**src/rtl/blink_rtc.sv**
```systemverilog
// BLINK RTC: prescales mck into tick/second/minute counters, latches status
// events behind a write-one-to-clear register and mask, and serves snapshot reads.
module blink_rtc #(
    parameter int unsigned TICK_DIV  = 49152,
    parameter int unsigned TICKS_SEC = 200,
    parameter int unsigned SECS_MIN  = 60,
    parameter int unsigned MIN_W     = 21
) (
    input  logic       mck,
    input  logic       rin,
    input  logic       rtc_clr,
    input  logic [7:0] ca,
    input  logic       io_wr,
    input  logic       io_rd,
    input  logic [7:0] cdi,
    output logic [7:0] rdata,
    output logic       rd_hit,
    output logic [3:0] tsta,
    output logic       int_req
);

    localparam int unsigned TCK_W  = $clog2(TICK_DIV);
    localparam int unsigned TIM0_W = 8;
    localparam int unsigned TIM1_W = 6;
    localparam int unsigned STA_W  = 4;
    localparam int unsigned DATA_W = 8;
    localparam int unsigned SNAP_W = 24;

    localparam logic [TCK_W-1:0]  TCK_LAST  = TCK_W'(TICK_DIV - 1);
    localparam logic [TIM0_W-1:0] TIM0_LAST = TIM0_W'(TICKS_SEC - 1);
    localparam logic [TIM1_W-1:0] TIM1_LAST = TIM1_W'(SECS_MIN - 1);

    localparam logic [7:0] ADDR_ACK  = 8'hB4;
    localparam logic [7:0] ADDR_TMK  = 8'hB5;
    localparam logic [7:0] ADDR_TIM0 = 8'hD0;
    localparam logic [7:0] ADDR_TIM1 = 8'hD1;
    localparam logic [7:0] ADDR_MIN0 = 8'hD2;
    localparam logic [7:0] ADDR_MIN1 = 8'hD3;
    localparam logic [7:0] ADDR_MIN2 = 8'hD4;

    logic [TCK_W-1:0]  tck_q,     tck_d;
    logic [TIM0_W-1:0] tim0_q,    tim0_d;
    logic [TIM1_W-1:0] tim1_q,    tim1_d;
    logic [MIN_W-1:0]  timm_q,    timm_d;
    logic [TIM1_W-1:0] shd_sec_q, shd_sec_d;
    logic [MIN_W-1:0]  shd_min_q, shd_min_d;
    logic [STA_W-1:0]  tsta_q,    tsta_d;
    logic [STA_W-1:0]  tmk_q,     tmk_d;
    logic [DATA_W-1:0] rdata_q,   rdata_d;
    logic              rd_hit_q,  rd_hit_d;
    logic              int_req_q, int_req_d;

    logic              tick_c, sec_c, min_c, ovf_c;
    logic [STA_W-1:0]  ev_c;
    logic [STA_W-1:0]  ack_c;
    logic [SNAP_W-1:0] snap_min_c;
    logic              unused_cdi_c;

    // Event cascade: each stage fires only when the one below it wraps.
    assign tick_c = !rtc_clr && (tck_q == TCK_LAST);
    assign sec_c  = tick_c && (tim0_q == TIM0_LAST);
    assign min_c  = sec_c && (tim1_q == TIM1_LAST);
    assign ovf_c  = min_c && (&timm_q);
    assign ev_c   = {ovf_c, min_c, sec_c, tick_c};

    assign ack_c        = (io_wr && (ca == ADDR_ACK)) ? cdi[STA_W-1:0] : '0;
    assign snap_min_c   = SNAP_W'(shd_min_q);
    assign unused_cdi_c = ^cdi[DATA_W-1:STA_W];

    // Counter next state; a held clear freezes every stage at zero.
    always_comb begin
        tck_d  = tck_q;
        tim0_d = tim0_q;
        tim1_d = tim1_q;
        timm_d = timm_q;
        if (rtc_clr) begin
            tck_d  = '0;
            tim0_d = '0;
            tim1_d = '0;
            timm_d = '0;
        end else begin
            tck_d = tick_c ? '0 : tck_q + TCK_W'(1);
            if (tick_c) begin
                tim0_d = sec_c ? '0 : tim0_q + TIM0_W'(1);
            end
            if (sec_c) begin
                tim1_d = min_c ? '0 : tim1_q + TIM1_W'(1);
            end
            if (min_c) begin
                timm_d = timm_q + MIN_W'(1);
            end
        end
    end

    // Status latch: a same-edge event overrides its acknowledge.
    always_comb begin
        tsta_d    = (tsta_q & ~ack_c) | ev_c;
        tmk_d     = tmk_q;
        int_req_d = |(tsta_q & tmk_q);
        if (io_wr && (ca == ADDR_TMK)) begin
            tmk_d = cdi[STA_W-1:0];
        end
    end

    // Read decode; a D0 read freezes the upper counters for the following bytes.
    always_comb begin
        rdata_d   = rdata_q;
        rd_hit_d  = 1'b0;
        shd_sec_d = shd_sec_q;
        shd_min_d = shd_min_q;
        if (io_rd) begin
            rd_hit_d = 1'b1;
            case (ca)
                ADDR_TMK:  rdata_d = {4'b0000, tsta_q};
                ADDR_TIM0: begin
                    rdata_d   = tim0_q;
                    shd_sec_d = tim1_q;
                    shd_min_d = timm_q;
                end
                ADDR_TIM1: rdata_d = {2'b00, shd_sec_q};
                ADDR_MIN0: rdata_d = snap_min_c[7:0];
                ADDR_MIN1: rdata_d = snap_min_c[15:8];
                ADDR_MIN2: rdata_d = snap_min_c[23:16];
                default:   rd_hit_d = 1'b0;
            endcase
        end
    end

    always_ff @(posedge mck or posedge rin) begin
        if (rin) begin
            tck_q     <= '0;
            tim0_q    <= '0;
            tim1_q    <= '0;
            timm_q    <= '0;
            shd_sec_q <= '0;
            shd_min_q <= '0;
            tsta_q    <= '0;
            tmk_q     <= '0;
            rdata_q   <= '0;
            rd_hit_q  <= 1'b0;
            int_req_q <= 1'b0;
        end else begin
            tck_q     <= tck_d;
            tim0_q    <= tim0_d;
            tim1_q    <= tim1_d;
            timm_q    <= timm_d;
            shd_sec_q <= shd_sec_d;
            shd_min_q <= shd_min_d;
            tsta_q    <= tsta_d;
            tmk_q     <= tmk_d;
            rdata_q   <= rdata_d;
            rd_hit_q  <= rd_hit_d;
            int_req_q <= int_req_d;
        end
    end

    assign rdata   = rdata_q;
    assign rd_hit  = rd_hit_q;
    assign tsta    = tsta_q;
    assign int_req = int_req_q;

endmodule

```
**config.mk**
```make
export PLATFORM = asap7
export DESIGN_NAME = blink_rtc
export DESIGN_NICKNAME = d
export VERILOG_FILES = /design/src/rtl/blink_rtc.sv
export SDC_FILE = /design/constraint.sdc
export NUM_CORES = 1
export LEC_CHECK = 0
export ABC_AREA = 1
export BUFFER_PORTS_ARGS = -buffer_cell BUFx2_ASAP7_75t_R
export CORE_MARGIN = 1
export CORE_UTILIZATION = 60
export CORNER = TC
export CTS_CLUSTER_SIZE = 12
export DETAILED_ROUTE_END_ITERATION = 6
export GPL_TIMING_DRIVEN = 0
export PLACE_DENSITY_LB_ADDON = 0.25
export SLEW_MARGIN = 20
export SYNTH_ARGS = -nofsm -noshare
export SYNTH_HDL_FRONTEND = slang
export SYNTH_SLANG_ARGS = --single-unit
```
**constraint.sdc**
```tcl
# times in ps, capacitances in fF
create_clock -name mck -period 660 [get_ports mck]
set_input_delay 66 -clock mck [delete_from_list [all_inputs] [get_ports mck]]
set_output_delay 66 -clock mck [all_outputs]
set_load 1 [all_outputs]
```
[After elaboration in Yosys (flattened, before gate mapping)]
Cells that the tools add are included.
Storage, ports and cells
  register bits after elaboration: 96
  bits in latches: 0
  RAM bits: 0
  memory bits (read-only): 0
  input port bits: 21
  output and inout bits: 14
  logic and storage cells: 59
  memories: 0
Cells by class
  $add $sub $neg: 4
  multipliers: 0
  divide/modulo/power cells: 0
  magnitude comparators: 0
  eq/ne operators: 10
  shift-type cells: 0
  mux-type cells: 14
  bitwise gates (word level): 4
  reduce and logical (&&, ||, !) cells: 16
Operator list (number)
  equality test 8 bit, second input constant: 8
  case mux 8 bit (6 select lines): 1
  2-to-1 mux 21 bit: 2
  2-to-1 mux 16 bit: 2
  2-to-1 mux 8 bit: 3
  adder 21 x 1 -> 21 bit, second input constant: 1
  AND reduction 21 bit: 1
  2-to-1 mux 6 bit: 3
  adder 16 x 1 -> 16 bit, second input constant: 1
  equality test 16 bit, second input constant: 1
  adder 8 x 1 -> 8 bit, second input constant: 1
  bitwise AND 4 bit: 2
  adder 6 x 1 -> 6 bit, second input constant: 1
  equality test 6 bit, second input constant: 1
  logical AND 1 bit: 6
  nonzero test 2 bit: 3
  nonzero test 6 bit: 1
  OR reduction 6 bit: 1
  2-to-1 mux 4 bit: 1
  NOT 4 bit: 1
  bitwise OR 4 bit: 1
  AND reduction 2 bit: 2
  OR reduction 4 bit: 1
  2-to-1 mux 1 bit: 2
  zero test 1 bit: 1

[Depth between registers and ports, before layout]
Gate-level depths: netlist of run 1.
  depth after elaboration: 7
  gate-level depth with buffers: 10
  mapped depth without buffers: 9

[Worst setup path before layout of run 1]
No wires, ideal clock.
  kind: reg-to-reg
  start: reg timm_q[1]
  end: reg timm_q[18]
  library setup time: 8.4 ps
  arrival time: 267.9 ps
  required time: 651.6 ps
  path slack: 383.7 ps
  cell stages (with the launch flop): 10
  path buffers: 0
  period minus slack after synthesis: 276.3 ps
  cells stage by stage: DFFASRHQNx1 NOR2x2 NAND2x2 NOR2x1 NAND2x2 NOR2x1 NOR2x1 NOR2x1 NAND2x1 OAI21x1
Between the ends
  cells in the longest elaborated chain, start to end: 3
RTL lines
  start, declared: RTL line 44  | logic [MIN_W-1:0] timm_q, timm_d;
  start signal, assigned: RTL line 146  | timm_q <= timm_d;
  adder 21 x 1 -> 21 bit: RTL line 90  | timm_d = timm_q + MIN_W'(1);
  2-to-1 mux 21 bit: RTL line 89  | if (min_c) begin
  2-to-1 mux 21 bit: RTL line 76  | if (rtc_clr) begin
No other way between the ends. The select of a mux whose other input is x is not followed.
A chain may end at the register's enable or synchronous reset.

[Final worst setup path of run 1]
  start: reg tck_q[0]
  end: reg tim1_q[0]
Between the ends
  cells in the longest elaborated chain, start to end: 7
  elaborated cells on any way between the ends: 8
  those cells by class: eq/ne (1); mux (3); reduce/logical (4)
RTL lines
  start, declared: RTL line 41  | logic [TCK_W-1:0] tck_q, tck_d;
  start signal, assigned: RTL line 143  | tck_q <= tck_d;
  equality test 16 bit (*): RTL line 60  | assign tick_c = !rtc_clr && (tck_q == TCK_LAST);
  logical AND 1 bit (*): RTL line 60
  logical AND 1 bit (*): RTL line 61  | assign sec_c = tick_c && (tim0_q == TIM0_LAST);
  logical AND 1 bit: RTL line 62  | assign min_c = sec_c && (tim1_q == TIM1_LAST);
  2-to-1 mux 6 bit: RTL line 87  | tim1_d = min_c ? '0 : tim1_q + TIM1_W'(1);
  2-to-1 mux 6 bit: RTL line 86  | if (sec_c) begin
  2-to-1 mux 6 bit: RTL line 76
  end signal, assigned: RTL line 145  | tim1_q <= tim1_d;
  end, declared: RTL line 43  | logic [TIM1_W-1:0] tim1_q, tim1_d;
Every way passes the cells marked *; elsewhere a longest branch is shown, timed or not. The select of a mux whose other input is x is not followed.

==> flow_summary.toml, run 1 <==
[route]
final_antenna_net_count = 0
first_iter_violations = 95
dr.pass1.iters = 3
routed_wl_um = 1500
drc = 0
wire_per_inst_um = 1.71
vias_per_cell = 6.47
vias = 5700

[clocking]
clk_latency_ps = 68
htreeDepth = 3
clk_pin_slew_ps = 29
cts_root_buf = "BUFx4"
clockBufferDepth = 2
cts_tree = "built"
cts_sinks = 96
cts_inserted_buffers = 9

[layout]
antenna_cells = 0
nNetsFinal = 809
post-route-util_pct = 68.9
postLayoutCellArea_um2 = 97.7
area_delta_synth_final_pct = 13.1
drive_gt1_share_pct = 19.4
finalNonFillerCells = 881

[worst_setup_path]
startpoint = "tck_q[0]"
worstSetupEndpointType = "register"
r2r_setup_slack_ps = 348
critPathKind = "register to register"
worst-r2r-cell-count = 8
cpPeakStageDelay_ps = 71
critPathCapture = "tim1_q[0]"
critPathSlowestCell = "DFFASRHQNx1"
cp_common_cell = "NAND2x1"
rr_startpoint = "tck_q[0]"
rr_endpoint = "tim1_q[0]"
crit_path_cell_trace = "NOR2x1 -> AND2x4 -> NAND2x1 -> NOR2x2 -> NAND2x1 -> NOR2x1 -> NAND2x1 -> OA21x2"
cp_data_arrival_time_ps = 361
cp_data_required_time_ps = 709
critPathMaxFanout = 5
critPathLaunchType = "register"

[power_and_ir_drop]
p_leak_nw = 71.3
ir_drop_uv = 1120
power.density_mw_per_mm2 = 2650

[floorplan]
fp.coreArea_um2 = 142
die_h_um = 14.0
rows = 44
initial_core_util_pct = 60.9
die_w_um = 14.0
io_pins = 35
die_area_um2 = 196

[sta]
fin_crit_ps = 312
relSlewSlack_pct = 75.1
tns_ps = 0
fmax_ghz = 3.21
skew_ps = 5.83
tightest_slew_ps = 79.5
slew_violations = 0
finalCritPeriodShare_pct = 47.2
hold_violations = 0
rsz0062_at_grt = "false"
setup_violations = 0

[synthesis]
synth-simple-area-share_pct = 33.3
seq_area_frac_synth_pct = 42.1
synth.distinct_cells = 35
synth_comb_area_leader = "simple AND/OR/NAND/NOR gates"
synth_adder_area_share_pct = 0
synthesis.area_um2 = 86.3
synth_area_leaders = "DFFASRHQNx1 (42%), NAND2x1 (11%), NOR2x1 (9.6%)"
synth-xor-area-share_pct = 0.557
netlist_instances = 650
yosys_warnings = 1
synth_top_cell_area_share_pct = 42.1
synth_seq_cells = 96
synth-compound-area-share_pct = 16.8
avgSynthCellArea_um2 = 0.133
yosys.area.top_type = "DFFASRHQNx1"

[placed_design]
hpwl_um = 1180
port_buffers = 29
place_congestion = 0.548
dpl_cell_area_um2 = 95.9
dpl.cell_count = 864

[job]
cap_violations = 0

[global_route]
grt_max_degree = 40
grt_pass1_vias = 5197
grt-ovfl-total = 0
grtUsageTotal_pct = 9.74
grt_pass1_wl_um = 2470

[worst_hold_path]
worstHoldPathType = "primary input to register"

[status]
status = "finished clean"
[cell families (layout without fill, tap and decap cells)]
group | Yosys count | in the layout
xor gates and xnor gates | 3 | 3
buffers and inverters | 116 | 164
DFF | 96 | 96
and+or+nand+nor | 303 | 303
AOI/OAI and AO/OA | 131 | 131
other | 1 | 96
[cell usage after synthesis]
cell / number
BUFx4f: 1
OAI22x1: 2
AO32x1: 2
AND2x2: 28
NAND2x2: 6
XOR2x2: 3
INVx1: 95
AOI21x1: 20
BUFx6f: 5
AND4x1: 2
AO221x1: 1
AND2x4: 3
NAND3x1: 7
AND3x1: 35
OA21x2: 20
OR4x1: 3
INVx2: 1
NAND2x1: 104
OR2x2: 1
NOR3x1: 12
OR3x1: 2
BUFx3: 7
TIEHIx1: 1
OAI21x1: 35
DFFASRHQNx1: 96
OA31x2: 1
NOR2x2: 5
AO21x1: 27
AOI211x1: 1
BUFx2: 7
AO22x1: 1
AO21x2: 16
AOI22x1: 4
AO31x2: 1
NOR2x1: 95
[placed cells by master (no fill, tap or decap), drive strengths merged, types with 2 or more instances in the layout]
| cell type | n |
|---|---|
| AND2 | 31 |
| AND3 | 35 |
| AND4 | 2 |
| AO21 | 43 |
| AO32 | 2 |
| AOI21 | 20 |
| AOI22 | 4 |
| BUF | 63 |
| DFFASRHQN | 96 |
| INV | 101 |
| NAND2 | 110 |
| NAND3 | 7 |
| NOR2 | 100 |
| NOR3 | 12 |
| OA21 | 20 |
| OAI21 | 35 |
| OAI22 | 2 |
| OR3 | 2 |
| OR4 | 3 |
| TIEHI | 96 |
| XOR2 | 3 |
[through the flow]
step	power, mW	hold slack, ps	worst slack (ps)
floorplan	0.152	58.9	340
global placement	0.160	61.3	254
detailed placement	0.162	61.7	350
CTS	0.260	3.04	350
global route	0.268	12.4	339
finish	0.259	17.3	348
[registers in the layout (all words and copies together), names as in the netlist]
name and count:
int_req 1, rd_hit 1, rdata 8, shd_min_q 21
shd_sec_q 6, tck_q 16, tim0_q 8, tim1_q 6
timm_q 21, tmk_q 4, tsta 4
[repair_timing]
item | in CTS | in global routing
gates resized for setup | 0 | 0
hold buffers | 0 | 1
hold endpoints to repair | 0 | 1
setup buffers | 0 | 0
endpoints found under the setup margin | 0 | 0
[worst min-delay path by stage]
stage | slack, ps | to | start | cells after the start
floorplan | 59 | timm_q[3] | timm_q[3] | 1
global placement | 61 | timm_q[3] | timm_q[3] | 1
detailed placement | 62 | timm_q[3] | timm_q[3] | 1
CTS | 3 | timm_q[7] | rin | 2
global route | 12 | tmk_q[3] | cdi[3] | 2
finish | 17 | tmk_q[3] | cdi[3] | 2
[area by class of cell]
class / instances / area, µm²
clock inverters: 5 / 0.481
well taps: 88 / 2.57
repair buffers: 32 / 2.83
fillers: 717 / 44.1
tie cells: 96 / 4.20
flip-flops and latches: 96 / 36.4
multi-input cells: 437 / 43.7
inverters: 96 / 4.26
plain buffers: 20 / 1.97
clock buffers: 11 / 1.27
[power by group]
group	internal [mW]	switching, mW	leakage, nW
clock network	0.0390	0.0613	2.14
logic	0.0147	0.0236	54.1
registers	0.115	0.00459	15.0
total	0.169	0.0895	71.3
[critical path: cells and delay by family, from the launching register on]
kind	cells	cell delay, ps
flip-flops	1	71
AO/OA/AOI/OAI	1	25
AND/OR/NAND/NOR	7	194
[per-layer routing]
metal	wire [µm]	part of all wire (%)	global-route usage, %	vias up
M1	-	-	-	2229
M2	574	38	23.4	3157
M3	770	51	19.8	294
M4	128	8.5	1.85	20
M5	30	2.0	2.63	0
M6	0	0	0	0
M7	0	0	0	-
Power figures use the tool's default switching activity.
==> run 2: changes to the inputs <==
==> constraint.sdc (replaced) <==
# times in ps, capacitances in fF
create_clock -name mck -period 310 [get_ports mck]
set_input_delay 31 -clock mck [delete_from_list [all_inputs] [get_ports mck]]
set_output_delay 31 -clock mck [all_outputs]
set_load 1 [all_outputs]
==> flow_summary.toml, run 2 (synthesized netlist as in run 1, its figures left out) <==
[status]
status = "finished clean"

[floorplan]
initial_core_util_pct = 60.9
fp.coreArea_um2 = 142
io_pins = 35
rows = 44
die_h_um = 14.0
die_area_um2 = 196
die_w_um = 14.0

[sta]
fmax_ghz = 3.35
finalCritPeriodShare_pct = 96.4
slew_violations = 0
hold_ws_ps = 2.72
skew_ps = 5.48
rsz0062_at_grt = "false"
hold_violations = 0
tns_ps = 0
setup_violations = 0
fin_crit_ps = 299
tightest_slew_ps = 80.1
relSlewSlack_pct = 75.0

[worst_setup_path]
cpPeakStageDelay_ps = 81
crit_buf_inv = 1
critPathSlowestCell = "DFFASRHQNx1"
critPathLaunchType = "register"
cp_top_family = "simple AND/OR/NAND/NOR gates"
cp_data_required_time_ps = 357
cp_data_arrival_time_ps = 346
critPathMaxFanout = 6
cp_common_cell = "NAND2x1"
critPathKind = "register to register"
crit_path_cell_trace = "NOR2x1 -> NAND2x1 -> INVx1 -> NAND2x1 -> OAI21x1 -> NAND2x1 -> NAND2x1 -> AOI21x1"
worstSetupEndpointType = "register"

[clocking]
htreeDepth = 3
clockBufferDepth = 2
cts_inserted_buffers = 9
cts_root_buf = "BUFx4"
clk_pin_slew_ps = 31
clk_latency_ps = 67
cts_tree = "built"
cts_sinks = 96

[route]
drc = 0
vias = 5817
routed_wl_um = 1530
final_antenna_net_count = 0
vias_per_cell = 6.44
wire_per_inst_um = 1.69
first_iter_violations = 121
dr.pass1.iters = 3

[global_route]
grt_pass1_wl_um = 2490
grt-ovfl-total = 0
grtUsageTotal_pct = 9.80
grt_max_degree = 40
grt_pass1_vias = 5272

[layout]
area_delta_synth_final_pct = 15.2
final_cell_mix = "NAND2x1 (103), DFFASRHQNx1 (96), TIEHIx1 (96)"
finalNonFillerCells = 903
drive_gt1_share_pct = 21.7
largest_registers = "shd_min_q x21, timm_q x21, tck_q x16"
n_fill_cell = 712
post-route-util_pct = 70.2
nNetsFinal = 831
regArea_um2 = 36.4
antenna_cells = 0
final_common_cell = "NAND2x1"
postLayoutCellArea_um2 = 99.5
multi_input_area_um2 = 43.8

[placed_design]
dpl.cell_count = 864
place_congestion = 0.548
port_buffers = 29
dpl_cell_area_um2 = 95.9
hpwl_um = 1180

[power_and_ir_drop]
power.density_mw_per_mm2 = 5600
ir_drop_uv = 2380
p_leak_nw = 73.9

[job]
cap_violations = 0

[worst_hold_path]
worstHoldPathType = "primary input to async pin"
[run 2: changes by cell type in the layout (fill, tap and decap cells not counted), sizes merged]
cell / before / now
BUF: 63 / 85
[run 2: stage by stage]
stage	setup WS [ps]	total power, mW
after global placement	-60.7	0.341
final	11.3	0.558
after detailed placement	6.59	0.344
after CTS	0.0289	0.556
after global routing	2.81	0.578
after floorplan	25.0	0.324
[run 2: repair_timing]
| item | CTS | global route |
|---|---|---|
| setup buffers | 0 | 11 |
| hold endpoints to repair | 28 | 0 |
| endpoints found under the setup margin | 0 | 5 |
| gates resized for setup | 0 | 1 |
| hold buffers | 12 | 0 |
[run 2: worst paths after layout]
kind / start / end / slack, ps / cells after the start
worst min-delay path: rin / timm_q[7] / 3 / 4
worst min register to register: timm_q[3] / timm_q[3] / 61 / 1
worst max register to register: tim0_q[0] / tim1_q[5] / 11 / 8
max in group asynchronous: rin / rdata[0] / 234 / 5
min in group mck: cdi[1] / tsta[1] / 4 / 4
worst max-delay path: tim0_q[0] / tim1_q[5] / 11 / 8
[run 2: report_power, final]
group | internal, mW | switching, mW
sequential | 0.245 | 0.00916
combinational | 0.0365 | 0.0525
clock | 0.0831 | 0.131
total | 0.365 | 0.193
[run 2: area by class of cell]
| class | count | area share (%) |
|---|---|---|
| tie cells | 96 | 4.22 |
| clock inverters | 5 | 0.484 |
| inverters | 96 | 4.28 |
| multi-input cells | 437 | 44.0 |
| flip-flops and latches | 96 | 36.6 |
| repair buffers | 54 | 4.62 |
| well taps | 88 | 2.58 |
| clock buffers | 11 | 1.27 |
| plain buffers | 20 | 1.98 |
[run 2: per-layer routing]
metal  part of all wire, %  up-vias  routed length [µm]  track usage (%)
M7                       0        -                   0                0
M5                     2.0        0                  30             2.63
M3                      51      296                 782             20.0
M2                      38     3229                 579             23.4
M6                       0        0                   0                0
M4                     8.7       19                 133             1.87
M1                       -     2273                   -                -
[run 2: worst reg2reg max path, stage by stage (launching register included)]
cell	delay, ps
DFFASRHQNx1	81
NOR2x1	23
NAND2x1	35
INVx1	19
NAND2x1	31
OAI21x1	35
NAND2x1	29
NAND2x1	14
AOI21x1	13
==> run 3: changes to the inputs <==
--- a/config.mk
+++ b/config.mk
@@ -12,8 +12,7 @@
 export CORNER = TC
 export CTS_CLUSTER_SIZE = 12
 export DETAILED_ROUTE_END_ITERATION = 6
-export GPL_TIMING_DRIVEN = 0
-export PLACE_DENSITY_LB_ADDON = 0.25
+export PLACE_DENSITY = 0.9
 export SLEW_MARGIN = 20
 export SYNTH_ARGS = -nofsm -noshare
 export SYNTH_HDL_FRONTEND = slang
==> flow_summary.toml, run 3 (synthesized netlist as in run 1, its figures left out) <==
[layout]
final_cell_mix = "NAND2x1 (104), DFFASRHQNx1 (96), TIEHIx1 (96)"
nNetsFinal = 827
area_delta_synth_final_pct = 14.3
final_common_cell = "NAND2x1"
antenna_cells = 0
postLayoutCellArea_um2 = 98.6
drive_gt1_share_pct = 21.2
largest_registers = "shd_min_q x21, timm_q x21, tck_q x16"

[clocking]
cts_tree = "built"
cts_inserted_buffers = 9
ctsResizeCount = 0
cts_root_buf = "BUFx4"
cts_sinks = 96
clk_latency_ps = 67
clockBufferDepth = 2
htreeDepth = 3
clk_pin_slew_ps = 29

[sta]
skew_ps = 5.26
tns_ps = 0
fmax_ghz = 3.33
finalCritPeriodShare_pct = 96.9
hold_violations = 0
slew_violations = 0
hold_ws_ps = 4.53
fin_crit_ps = 300
relSlewSlack_pct = 65.0
setup_violations = 0
tightest_slew_ps = 112

[worst_setup_path]
cp_data_required_time_ps = 373
r2r_setup_slack_ps = 10
worst-r2r-cell-count = 9
rr_startpoint = "timm_q[0]"
worstSetupEndpointType = "register"
rr_endpoint = "timm_q[18]"
critPathMaxFanout = 9
cp_data_arrival_time_ps = 363
critPathKind = "register to register"
critPathLaunchType = "register"

[worst_hold_path]
holdCritStartpoint = "cdi[3]"
holdPathStages = 4
worstHoldPathType = "primary input to register"
whs_endpoint = "tsta[3]"

[placed_design]
hpwl_um = 1130
dpl_cell_area_um2 = 95.3
port_buffers = 30
place_congestion = 0.565

[power_and_ir_drop]
power.internal_mw = 0.366
seq_power_share_pct = 45.8
p_clk_share_pct = 38.9
power_frac_comb_pct = 15.3
power.density_mw_per_mm2 = 5620
ir_drop_uv = 2250
p_leak_nw = 72.8
swShare_pct = 34.0
p_sw_mw = 0.189

[floorplan]
rows = 44
die_w_um = 14.0
die_area_um2 = 196
io_pins = 35
fp.coreArea_um2 = 142
die_h_um = 14.0
initial_core_util_pct = 60.9

[route]
final_antenna_net_count = 0
wire_per_inst_um = 1.67
drc = 0
first_iter_violations = 236
vias_per_cell = 6.53
vias = 5867
dr.pass1.iters = 3
routed_wl_um = 1500

[global_route]
grt-ovfl-total = 0
grtUsageTotal_pct = 9.81
grt_pass1_vias = 5356
grt_pass1_wl_um = 2510
grt_max_degree = 64

[job]
cap_violations = 0

[status]
status = "finished clean"
[run 3: cell count changes in the layout (fill, tap and decap cells not counted), sizes merged]
cell  previous run  this run
BUF             85        81
[run 3: repair_timing]
action,in CTS,in global routing
hold endpoints to repair,42,12
cloned,0,0
pin swaps,0,2
hold buffers,11,1
setup buffers,1,7
setup endpoints to repair,1,19
[run 3: layout make-up]
cell class	instances	area (µm²)
clock buffer	11	1.33
tap	88	2.57
multi-input combinational	437	43.7
timing repair buffer	70	5.74
sequential	96	36.4
fill	686	43.1
clock inverter	5	0.452
inverter	96	4.24
tie	96	4.20
[run 3: through the flow]
stage	setup WS, ps	power [mW]	std cells	utilization (%)
3_5_place_dp	6.97	0.342	863	67.2
6_report	9.64	0.555	899	69.6
3_3_place_gp	15.3	0.341	863	67.2
5_1_grt	-0.966	0.574	899	69.6
4_1_cts	7.47	0.555	891	69.1
2_1_floorplan	25.0	0.324	745	-
[run 3: power by group through the flow]
stage / Sequential [mW] / Combinational, mW / Clock [mW]
6_report: 0.254 / 0.0848 / 0.216
5_1_grt: 0.255 / 0.0897 / 0.229
4_1_cts: 0.254 / 0.0827 / 0.218
3_5_place_dp: 0.262 / 0.0800 / 0
3_3_place_gp: 0.262 / 0.0790 / 0
2_1_floorplan: 0.262 / 0.0612 / 0
[run 3: worst max-delay path, cell delays in order, from the launching register on]
cell	delay [ps]
DFFASRHQNx1	80
NOR2x2	33
NAND2x2	27
NOR2x1	30
NAND2x2	40
NOR2x1	26
NOR2x1	17
NOR2x1	14
NAND2x1	15
OAI21x1	13
[run 3: per-layer routing]
layer  track usage, %  wire, µm  share of wire, %
M6                  0         0                 0
M5               2.65        23               1.5
M7                  0         0                 0
M2               22.5       545                36
M4               1.99       145               9.7
M3               20.6       785                52
[run 3: how the worst max path moves through the flow]
stage	from	end
2_1_floorplan	rin	int_req
3_3_place_gp	tck_q[0]	tim1_q[0]
3_5_place_dp	tck_q[0]	tim1_q[0]
4_1_cts	tck_q[0]	timm_q[6]
5_1_grt	tck_q[0]	timm_q[13]
6_report	timm_q[0]	timm_q[18]
